--- config.mk ---
export PLATFORM = asap7
export DESIGN_NAME = onn_phase_readout
export DESIGN_NICKNAME = d
export VERILOG_FILES = /design/src/rtl/onn_phase_readout.sv
export SDC_FILE = /design/constraint.sdc
export NUM_CORES = 1
export LEC_CHECK = 0
export BUFFER_PORTS_ARGS = -buffer_cell BUFx2_ASAP7_75t_R
export CORE_ASPECT_RATIO = 0.6
export CORE_MARGIN = 1
export CORE_UTILIZATION = 59
export CORNER = WC
export CTS_CLUSTER_DIAMETER = 15
export CTS_CLUSTER_SIZE = 24
export DETAILED_ROUTE_END_ITERATION = 12
export PLACE_DENSITY_LB_ADDON = 0.25
export SETUP_SLACK_MARGIN = 50.0
export SYNTH_ARGS = -nofsm -noshare
export SYNTH_HDL_FRONTEND = slang
export SYNTH_SLANG_ARGS = --single-unit
--- constraint.sdc ---
# times in ps, capacitances in fF
create_clock -name sclk -period 1690 [get_ports sclk]
set_input_delay 0 -clock sclk [delete_from_list [all_inputs] [get_ports sclk]]
set_output_delay 0 -clock sclk [all_outputs]
set_load 0.5 [all_outputs]
--- src/rtl/onn_phase_readout.sv ---
// Phase readout for the 3x5 ONN: per-neuron mismatch counting against the
// reference oscillator, change flags for control_fsm, final binary pattern.
module onn_phase_readout #(
  parameter int N       = 15,
  parameter int CW      = 8,
  parameter int MIN_PER = 4
) (
  input  logic         sclk,
  input  logic         re,
  input  logic [N-1:0] osc,
  input  logic         ref_osc,
  input  logic         state_cheak,
  input  logic         drop,
  input  logic         phi_to_no,
  output logic [N-1:0] state_changed,
  output logic [N-1:0] pattern,
  output logic         pattern_valid,
  output logic         meas_valid,
  output logic         stall
);

  typedef enum logic {
    WAIT_EDGE,
    MEAS
  } state_t;

  localparam logic [CW-1:0] PMAX = '1;
  localparam logic [CW-1:0] PMIN = CW'(MIN_PER);
  localparam logic [CW-1:0] ONE  = CW'(1);

  state_t                state;
  logic [CW-1:0]         per;
  logic [N-1:0][CW-1:0]  mis;
  logic [N-1:0]          cur_pat;
  logic [N-1:0]          snap_pat;
  logic [N-1:0]          next_pat;
  logic [N-1:0]          smp;
  logic                  ref_d;
  logic                  chk_d;
  logic                  p2n_d;
  logic                  snap_ok;
  logic                  pend;
  logic                  rise;
  logic                  chk_rise;
  logic                  p2n_rise;
  logic                  close_ok;

  assign rise     = ref_osc & ~ref_d;
  assign chk_rise = state_cheak & ~chk_d;
  assign p2n_rise = phi_to_no & ~p2n_d;
  assign smp      = osc ^ {N{ref_osc}};
  assign close_ok = (state == MEAS) && rise && (per >= PMIN);

  // anti-phase when mismatch covers more than half the period; a tie is 0
  always_comb begin
    next_pat = '0;
    for (int i = 0; i < N; i++) begin
      next_pat[i] = {mis[i], 1'b0} > {1'b0, per};
    end
  end

  // period / mismatch counters and the edge-wait FSM
  always_ff @(posedge sclk or posedge re) begin
    if (re) begin
      state <= WAIT_EDGE;
      per   <= '0;
      mis   <= '0;
      stall <= 1'b0;
    end else begin
      stall <= 1'b0;
      if (drop) begin
        state <= WAIT_EDGE;
        per   <= '0;
        mis   <= '0;
      end else begin
        unique case (state)
          WAIT_EDGE: begin
            if (rise) begin
              state <= MEAS;
              per   <= ONE;
              for (int i = 0; i < N; i++) begin
                mis[i] <= {{(CW-1){1'b0}}, smp[i]};
              end
            end
          end
          MEAS: begin
            if (rise) begin
              per <= ONE;
              for (int i = 0; i < N; i++) begin
                mis[i] <= {{(CW-1){1'b0}}, smp[i]};
              end
            end else if (per == PMAX) begin
              stall <= 1'b1;
              state <= WAIT_EDGE;
              per   <= '0;
              mis   <= '0;
            end else begin
              per <= per + ONE;
              for (int i = 0; i < N; i++) begin
                mis[i] <= mis[i] + {{(CW-1){1'b0}}, smp[i]};
              end
            end
          end
          default: state <= WAIT_EDGE;
        endcase
      end
    end
  end

  // edge history, current pattern, snapshot and final pattern handoff
  always_ff @(posedge sclk or posedge re) begin
    if (re) begin
      ref_d         <= 1'b0;
      chk_d         <= 1'b0;
      p2n_d         <= 1'b0;
      cur_pat       <= '0;
      snap_pat      <= '0;
      snap_ok       <= 1'b0;
      meas_valid    <= 1'b0;
      pend          <= 1'b0;
      pattern       <= '0;
      pattern_valid <= 1'b0;
    end else begin
      ref_d         <= ref_osc;
      chk_d         <= state_cheak;
      p2n_d         <= phi_to_no;
      pattern_valid <= 1'b0;
      if (drop) begin
        meas_valid <= 1'b0;
        snap_ok    <= 1'b0;
      end else begin
        if (close_ok) begin
          cur_pat    <= next_pat;
          meas_valid <= 1'b1;
        end
        if (chk_rise && meas_valid) begin
          snap_pat <= cur_pat;
          snap_ok  <= 1'b1;
        end
        if (p2n_rise && meas_valid) begin
          pattern       <= cur_pat;
          pattern_valid <= 1'b1;
        end else if (pend && close_ok) begin
          pattern       <= next_pat;
          pattern_valid <= 1'b1;
          pend          <= 1'b0;
        end else if (p2n_rise) begin
          pend <= 1'b1;
        end
      end
    end
  end

  // change flags; all ones until a real snapshot exists
  always_ff @(posedge sclk or posedge re) begin
    if (re) begin
      state_changed <= '1;
    end else if (drop || !(meas_valid && snap_ok)) begin
      state_changed <= '1;
    end else begin
      state_changed <= cur_pat ^ snap_pat;
    end
  end

endmodule

==> summary.txt, run 1 <==
Power
  – Comb power frac: approximately 14%
  – Internal power: about 0.15 mW
  – Maximum vdd drop: between 0.001 and 0.0015 V
  – P_sw: ~0.064 mW
  – Leak: around 2200 nW
  – PwrDens: roughly 1100 mW/mm^2
  – Sequential Power Share: around 36%
  – Clock Power Share: between 40 and 50%
  – Switching power as a share of total power: a little under a third
  – Tot Pwr: 0.213 mW

STA
  – Worst slew pin tran: ~290 ps
  – Hold Fails Final Rpt: 0
  – Final Slew Violations: 0
  – Fin Setup TNS: 0 ps
  – Fin crit share: roughly 48%
  – Unrepaired setup endpoints after global routing: no
  – Relative slew slack: under 10%
  – Count of final setup violators: 0
  – Fmax: between 1 and 1.5 GHz
  – Post-layout min period: 810 ps
  – PnR worst setup slack: 880 ps
  – Setup Skew: 10.7 ps

Critical path
  – CP Launch Type: register
  – CP Capture Type: register
  – Critical path fanouts, max: 95
  – Critical path arrival: between 900 and 1000 ps
  – Crit Path Category: register to register
  – Cells along the critical path: BUFx2 -> OR5x1 -> OR4x1 -> OA21x2 -> BUFx5 -> OA211x2
  – Worst Path Required: between 1500 and 2000 ps
  – CP peak stage delay: ~140 ps
  – R2r setup slk: a little under 900 ps
  – Worst path slowest cell: DFFASRHQNx1

Placement
  – Final GP Congestion: a little under 0.6
  – Post-place setup slack: ~930 ps
  – Final HPWL DP: 2370 um
  – Port Buffers: 53

GRT
  – Largest net degree at the start of global routing: 96
  – Global-route wire length before repair: ~5300 um
  – Total track usage: between 10% and 20%
  – Grt ovf: 0
  – Vias in the first global route: between 10000 and 15000

Floorplanning
  – Num ports: 54
  – Die height: 15.3 um
  – Placement Rows: 48
  – Die width: about 24 um
  – Initial Util: between 60 and 70%
  – DIE AREA: around 370 sq um
  – Core box area: about 290 sq um

Synthesis
  – Area contributors post-synth: DFFASRHQNx1 43%, XNOR2x2 5.6%, AND2x2 4.2%, XOR2x2 3.4%, OAI21x1 3.2%
  – Cell taking the most area after synthesis: DFFASRHQNx1
  – Ys async rst share: 100%
  – Synth warnings: 1
  – Count of cell types in the netlist: between 40 and 50
  – Syn Inst Count: about 1200
  – Synthesized area: around 170 sq um
  – Top-area cell type share of the netlist area: 43.2%
  – Synth Flop Type: DFFASRHQNx1
  – Syn_area_per_cell: about 0.15 sq um
  – Sequential area share after synthesis: 43.2%
  – Yosys reg bits: around 200

Detailed routing
  – DRT iter0 DRCs: between 300 and 400
  – Post-route ant nets: 0
  – Via density: 7.81
  – Routed len/inst: 2.22 um
  – First-pass iteration count of the detailed router: 4
  – Via count: between 10000 and 15000
  – Post-route DRC: 0
  – DRT Wirelength: ~3400 um

Finish
  – Final core occ: 67.3%
  – # nets final: between 1000 and 1500
  – Synth-to-layout area growth: 11.2%
  – # diodes: 0
  – Share of cells above drive strength 1: 33.3%

Clock tree
  – Clock latency on the worst-skew pair: between 100 and 150 ps
  – Hold_buf cts: 40
  – CTS H-tree depth: 4
  – CTS max path bufs: 2
  – CTS tree: done
  – Clock sink total: between 150 and 200
  – CTS clk-pin slew, worst paths: ~21 ps
  – Postcts setup bufs: 0
  – Root Driver: BUFx8
  – Cts bufs inserted: 17

Job
  – Max-cap check violation count: 0

Min path
  – Hold WC Path Type: input pin to register

Run status
  – Status: finished clean
[state kept, by name (all words and copies together), names as in the netlist]
name and cells:
meas_valid 1, snap_ok 1, mis 120, state_changed 15, snap_pat 15, stall 1
ref_d 1, p2n_d 1, per 8, pattern 15, pattern_valid 1, cur_pat 15
chk_d 1, state 1, pend 1
[final cells by class]
type | instances | area [sq um]
inverters | 115 | 5.12
clock buffers | 20 | 5.76
clock inverters | 12 | 1.17
multi-input cells | 773 | 86.0
flip-flops and latches | 197 | 74.7
tie cells | 197 | 8.62
fillers | 1431 | 93.4
well taps | 96 | 2.80
repair buffers | 108 | 8.08
[cell usage in the layout (no fill, tap or decap), types with 5 or more instances in the layout]
cell type and count:
AOI22x1 9, OA22x2 8, INVx1 111, DFFASRHQNx1 197, AND4x1 9, AO32x1 9, INVx4 5, AO221x1 13
BUFx2 105, NOR2x1 22, OAI22x1 18, AO21x1 62, AO211x2 5, OR5x1 6, TIEHIx1 197, AND5x1 5
NAND2x1 56, OA211x2 29, OAI21x1 48, AO222x2 5, AOI21x1 29, OR4x1 42, OR3x1 35, MAJx2 5
XOR2x2 37, AO22x1 10, OA21x2 46, XNOR2x2 60, AND2x2 82, OR2x2 46, AND3x1 60, BUFx16f 16
[critical path, delay by kind of cell, from the launching register on]
kind	cells	cell delay, ps
AOI/OAI and AO/OA	2	208
buffers and inverters	2	181
DFF	1	138
and+or+nand+nor	2	207
[cell usage after synthesis (4+ instances only)]
cell / count
DFFASRHQNx1: 197
INVx1: 113
AND2x2: 82
BUFx2: 66
AO21x1: 62
AND3x1: 60
XNOR2x2: 60
NAND2x1: 56
OAI21x1: 48
OA21x2: 46
OR2x2: 46
OR4x1: 42
XOR2x2: 37
OR3x1: 35
AOI21x1: 29
OA211x2: 29
NOR2x1: 22
OAI22x1: 18
AO221x1: 13
AO22x1: 10
BUFx3: 10
AND4x1: 9
AO32x1: 9
AOI22x1: 9
OA22x2: 8
OR5x1: 6
AND5x1: 5
AO211x2: 5
AO222x2: 5
MAJx2: 5
BUFx6f: 4
[kinds of logic after synthesis]
logic type	synth area share (%)
AND/OR/NAND/NOR	19.3
flip-flops	43.2
XOR/XNOR	9.31
adder cells (fa/ha/maj)	0.380
other	0.0253
buffers and inverters	7.00
AO/OA/AOI/OAI	20.7
[routing by layer]
layer | share of wire (%) | wire (um) | vias to the layer above | track usage, %
M7 | 0 | 0 | - | 0
M6 | 0 | 0 | 0 | 0
M5 | 1.7 | 58 | 0 | 2.00
M4 | 12 | 398 | 68 | 2.66
M3 | 47 | 1600 | 796 | 21.7
M2 | 39 | 1320 | 6696 | 29.4
M1 | - | - | 4293 | -
[path summary, 6_finish.rpt]
path	endpoint	startpoint	cells after the start
max in group asynchronous	mis[33]	re	8
hold reg to reg	pattern[3]	pattern[3]	1
setup / recovery	mis[54]	per[4]	6
hold / removal	meas_valid	drop	4
setup reg to reg	mis[54]	per[4]	6
min in group asynchronous	state_changed[9]	re	6
[power groups by stage]
stage / clock network (mW) / registers [mW] / logic (mW)
2_1_floorplan: 0 / 0.0778 / 0.0257
3_3_place_gp: 0 / 0.0781 / 0.0287
3_5_place_dp: 0 / 0.0781 / 0.0289
4_1_cts: 0.106 / 0.0766 / 0.0303
5_1_grt: 0.110 / 0.0767 / 0.0321
6_report: 0.106 / 0.0766 / 0.0305
[through the flow]
step           hold WS, ps  instance area, sq um  std cells
2_1_floorplan        -18.9                   181       1366
3_3_place_gp          12.8                   182       1446
3_5_place_dp          13.1                   182       1446
4_1_cts               1.80                   192       1518
5_1_grt               1.72                   192       1518
6_report              1.60                   192       1518
Power figures use the tool's default switching activity.
==> inputs of run 2 (changes only) <==
CORE_UTILIZATION = 56   (was 59)
clock period = 680 ps   (was 1690 ps; I/O delays follow)
==> run 2 against run 1 <==
Clock skew rose by 1.0 ps; register-to-register slack worse by 800 ps; sequential power grew 150%; worst setup slack lost 800 ps; first-iteration DRC count fell by 8.5%; routed wire length up 0.24%; core utilization is 3.9 points lower; maximum frequency rose by 36%; largest power group unchanged.
==> summary.txt, run 2 (same netlist as run 1, synthesis figures left out) <==
Run status
  – Status: finished clean

Placement
  – Final HPWL DP: 2360 um (about the same)
  – Port Buffers: 53 (unchanged)
  – DP Area: 183 sq um (+0.63%)
  – Final GP Congestion: 0.578 (-0.16%)
  – Cells after DPL: 1461 (+1.0%)

Detailed routing
  – Via count: 11900 (+0.63%)
  – Via density: 7.77 (-0.55%)
  – First-pass iteration count of the detailed router: 4 (unchanged)
  – Post-route ant nets: 0 (unchanged)
  – Routed len/inst: 2.20 um (-0.94%)
  – DRT Wirelength: 3380 um (+0.24%)
  – Post-route DRC: 0 (unchanged)
  – DRT iter0 DRCs: 333 (-8.5%)

Power
  – PwrDens: 2730 mW/mm^2 (+150%)
  – Tot Pwr: 0.528 mW (+150%)
  – Leak: 2240 nW (+1.3%)
  – Maximum vdd drop: 0.00156 V (+48%)

Floorplanning
  – Die height: 15.6 um (+2.3%)
  – DIE AREA: 385 sq um (+4.8%)
  – Num ports: 54 (unchanged)
  – Core box area: 305 sq um (+7.0%)
  – Initial Util: 56.6% (-3.9 points)
  – Placement Rows: 50 (+4.2%)
  – Die width: 24.7 um (+2.4%)

GRT
  – Vias in the first global route: 10400 (-0.11%)
  – Grt ovf: 0 (unchanged)
  – Total track usage: 10.8% (-0.58 points)
  – Global-route wire length before repair: 5370 um (+0.54%)
  – Largest net degree at the start of global routing: 70 (-27%)

Finish
  – Final instance area: 194 sq um (+0.76%)
  – Max reg flops: 120 (unchanged)
  – # nets final: 1445 (+1.0%)
  – Share of cells above drive strength 1: 34.0% (+0.65 points)
  – Final std cells w/o fill: 1536 (+1.2%)
  – Most frequent cells in the layout: 197 x DFFASRHQNx1, 197 x TIEHIx1, 116 x BUFx2, 111 x INVx1, 82 x AND2x2
  – Synth-to-layout area growth: 12.1%
  – # diodes: 0 (unchanged)
  – Final core occ: 63.4% (-3.9 points)
  – Largest Register: mis

Clock tree
  – Clock sink total: 197 (unchanged)
  – CTS max path bufs: 2 (unchanged)
  – Root Driver: BUFx8
  – CTS tree: done
  – CTS clk-pin slew, worst paths: 21 ps (about the same)
  – CTS H-tree depth: 4 (unchanged)
  – Cts bufs inserted: 17 (unchanged)
  – Clock latency on the worst-skew pair: 119 ps (about the same)

Critical path
  – CP Launch Type: register
  – Critical path fanouts, max: 26 (-73%)
  – Critical path arrival: 678 ps (-236 ps)
  – CP Capture Type: register
  – Crit Path Category: register to register
  – Worst Path Required: 762 ps (-1031 ps)

STA
  – Post-layout min period: 595 ps (-215 ps)
  – Unrepaired setup endpoints after global routing: no
  – Setup Skew: 11.7 ps (+1.01 ps)
  – Worst slew pin tran: 238 ps (-51.3 ps)
  – Final Slew Violations: 0 (unchanged)
  – Count of final setup violators: 0 (unchanged)
  – Relative slew slack: 25.5% (+16 points)
  – Hold Fails Final Rpt: 0 (unchanged)
  – Fin Setup TNS: 0 ps (unchanged)
  – Fin crit share: 87.6% (+40 points)
  – Fmax: 1.68 GHz (+36%)

Job
  – Max-cap check violation count: 0 (unchanged)

Min path
  – Hold WC Path Type: input pin to asynchronous set/reset pin
## run 2: changes by cell type in the layout (fill, tap and decap cells not counted), sizes merged
| cell | delta |
|---|---|
| BUF | +15 |
| INV | -1 |
## run 2: layout make-up
cell class | instances | area, sq um
Inverter | 115 | 5.15
Tap cell | 100 | 2.92
Tie cell | 197 | 8.62
Fill cell | 1554 | 112
Clock buffer | 20 | 5.76
Multi-Input combinational cell | 773 | 86.0
Clock inverter | 11 | 1.15
Sequential cell | 197 | 74.7
Timing Repair Buffer | 123 | 9.40
## run 2: routing by layer
| metal | routed length (um) | vias up | global-route usage, % |
|---|---|---|---|
| M1 | - | 4321 | - |
| M2 | 1350 | 6742 | 28.3 |
| M3 | 1600 | 799 | 20.5 |
| M4 | 374 | 66 | 2.20 |
| M5 | 54 | 0 | 2.09 |
| M6 | 0 | 0 | 0 |
| M7 | 0 | - | 0 |
## run 2: path summary, 6_finish.rpt
check	end	slack (ps)	startpoint	cells past startpoint
max	mis[71]	85	ref_d	6
max reg2reg	mis[71]	85	ref_d	6
min in group sclk	mis[104]	5	osc[13]	6
max in group asynchronous	mis[56]	499	re	7
min reg2reg	pattern[0]	84	pattern[0]	1
min	state_changed[10]	2	re	6
## run 2: what timing repair did
| item | 4_1_cts | 5_1_grt |
|---|---|---|
| hold endpoints to repair | 106 | 0 |
| setup buffers | 0 | 0 |
| hold buffers | 44 | 0 |
## run 2: per-stage QoR
| step | hold slack, ps | worst slack, ps |
|---|---|---|
| after detailed placement | 13.9 | 99.9 |
| after global placement | 13.6 | 108 |
| after global routing | 1.07 | 68.8 |
| after floorplan | -18.9 | 61.4 |
| after CTS | 0.634 | 91.7 |
| final | 1.56 | 84.5 |
## run 2: critical path, cell delays in order (launching register included)
cell and delay [ps]:
DFFASRHQNx1 112, NAND2x2 93, AND3x1 133, OR4x1 77, OR3x1 60, OR3x1 38, AND3x2 40
## run 2: report_power, final
group          switching, mW  internal (mW)
clock                  0.114          0.150
sequential           0.00742          0.182
combinational         0.0387         0.0338
total                  0.160          0.365
==> inputs of run 3 (changes only) <==
CORE_UTILIZATION = 41   (was 56)
==> run 3 against run 2 <==
Sequential cell count unchanged; clock-buffer cell count down 2; maximum frequency up 3.8%; cell count up 3.3%; largest cell class unchanged; register-to-register slack better by 22 ps; worst setup slack better by 22 ps; via count down 1.5%; routed wire length up 2.8%; cell area up 1.3%; non-clock buffer count up 5; clock skew down 0.88 ps; first-iteration DRC count down 15%.
==> summary.txt, run 3 (same netlist as run 1, synthesis figures left out) <==
Clock tree
  – Root Driver: BUFx8
  – CTS clk-pin slew, worst paths: 22 ps (about the same)
  – Clock sink total: 197 (unchanged)
  – CTS H-tree depth: 4 (unchanged)
  – CTS tree: done
  – CTS max path bufs: 2 (unchanged)
  – Clock latency on the worst-skew pair: 117 ps (about the same)
  – Cts bufs inserted: 17 (unchanged)

Floorplanning
  – Die width: 28.5 um (+16%)
  – Num ports: 54 (unchanged)
  – Placement Rows: 58 (+16%)
  – Core box area: 414 sq um (+36%)
  – DIE AREA: 510 sq um (+32%)
  – Die height: 17.9 um (+15%)
  – Initial Util: 41.7% (-15 points)

Finish
  – Max reg flops: 120 (unchanged)
  – Share of cells above drive strength 1: 34.2% (+0.23 points)
  – Most frequent cells in the layout: 197 x DFFASRHQNx1, 197 x TIEHIx1, 118 x BUFx2, 111 x INVx1, 82 x AND2x2
  – Final core occ: 47.3% (-16 points)
  – Synth-to-layout area growth: 13.5%
  – # diodes: 0 (unchanged)
  – Largest Register: mis
  – # nets final: 1450 (+0.35%)

Critical path
  – Worst R2R Start: per[3]
  – Worst setup startpoint: per[3]
  – R2r setup slk: 106 ps (+22 ps)
  – CP Capture Type: register
  – CP peak stage delay: 135 ps (about the same)
  – Critical path arrival: 679 ps (about the same)
  – Worst path slowest cell: DFFASRHQNx1
  – CP Launch Type: register
  – Crit Path Category: register to register
  – Critical path fanouts, max: 11 (-58%)
  – Worst Path Required: 785 ps (+23 ps)
  – Cells along the critical path: OR5x1 -> OR4x1 -> BUFx2 -> AND2x2 -> AO21x1 -> AO32x1 -> AND2x2 -> BUFx2

GRT
  – Global-route wire length before repair: 5480 um (+1.9%)
  – Largest net degree at the start of global routing: 62 (-11%)
  – Grt ovf: 0 (unchanged)
  – Total track usage: 8.31% (-2.5 points)
  – Vias in the first global route: 10500 (+0.61%)

Detailed routing
  – Post-route ant nets: 0 (unchanged)
  – Total length of routed M4 wires: 263 um (-30%)
  – DRT Wirelength: 3470 um (+2.8%)
  – DRT iter0 DRCs: 283 (-15%)
  – Via count: 11800 (-1.5%)
  – M3 wire len: 1650 um (+3.5%)
  – First-pass iteration count of the detailed router: 4 (unchanged)
  – WL M2: 1510 um (+11%)
  – Post-route DRC: 0 (unchanged)
  – Via density: 7.40 (-4.7%)
  – Routed len/inst: 2.19 um (-0.55%)

Placement
  – Port Buffers: 53 (unchanged)
  – Final GP Congestion: 0.552 (-4.4%)
  – Final HPWL DP: 2470 um (+4.5%)

Min path
  – Hold WC Path Type: input pin to register
  – HP Start: osc[13]

Power
  – Leak: 2240 nW (about the same)
  – Maximum vdd drop: 0.00184 V (+18%)
  – PwrDens: 2700 mW/mm^2 (-0.97%)
  – Tot Pwr: 0.530 mW (+0.31%)

STA
  – Relative slew slack: 25.0% (-0.51 points)
  – Count of final setup violators: 0 (unchanged)
  – Worst slew pin tran: 240 ps (+1.64 ps)
  – Fin crit share: 84.4% (-3.2 points)
  – Unrepaired setup endpoints after global routing: no
  – Post-layout min period: 574 ps (-21.8 ps)
  – Setup Skew: 10.9 ps (-0.879 ps)
  – Fmax: 1.74 GHz (+3.8%)
  – Final Slew Violations: 0 (unchanged)
  – Hold Fails Final Rpt: 0 (unchanged)
  – Fin Setup TNS: 0 ps (unchanged)

Run status
  – Status: finished clean

Job
  – Max-cap check violation count: 0 (unchanged)
## run 3: stage by stage
stage          setup WS [ps]  instance area [sq um]  instances  hold WS [ps]
2_1_floorplan           61.4                    181       1366         -18.9
3_3_place_gp             127                    185       1512          13.4
3_5_place_dp             120                    185       1512          13.4
4_1_cts                  111                    196       1587         0.273
5_1_grt                 96.5                    196       1587          3.59
6_report                 106                    196       1587          5.26
## run 3: repair_timing
action / in CTS / in global routing
hold buffers: 44 / 0
endpoints found under the hold margin: 95 / 0
setup buffers: 0 / 0
## run 3: critical path, delay by kind of cell, from the launching register on
family	cells	cell delay, ps
simple gates	4	259
compound gates	2	83
flops	1	135
buf+inv	2	83
## run 3: worst paths after layout
| path | end | depth (start not counted) |
|---|---|---|
| setup reg to reg | mis[112] | 8 |
| setup / recovery | mis[112] | 8 |
| hold reg to reg | snap_ok | 1 |
| max in group asynchronous | mis[15] | 7 |
| min in group asynchronous | state_changed[10] | 6 |
| hold / removal | mis[104] | 6 |
## run 3: per-layer routing
layer	global-route usage [%]	share of wire, %
M2	21.7	43
M3	16.0	48
M7	0	0
M6	0	0
M5	1.38	1.4
M4	1.65	7.6
## run 3: area by class of cell
type,instances,area [sq um]
Clock inverter,13,2.25
Tie cell,197,8.62
Inverter,115,5.15
Fill cell,2038,218
Tap cell,146,4.26
Timing Repair Buffer,128,9.71
Sequential cell,197,74.7
Multi-Input combinational cell,773,86.0
Clock buffer,18,5.51
## run 3: report_power, final
part,total [mW],internal [mW],leakage [nW],switching (mW)
Clock,0.266,0.147,145,0.119
Combinational,0.0747,0.0342,1670,0.0389
Sequential,0.190,0.182,427,0.00708
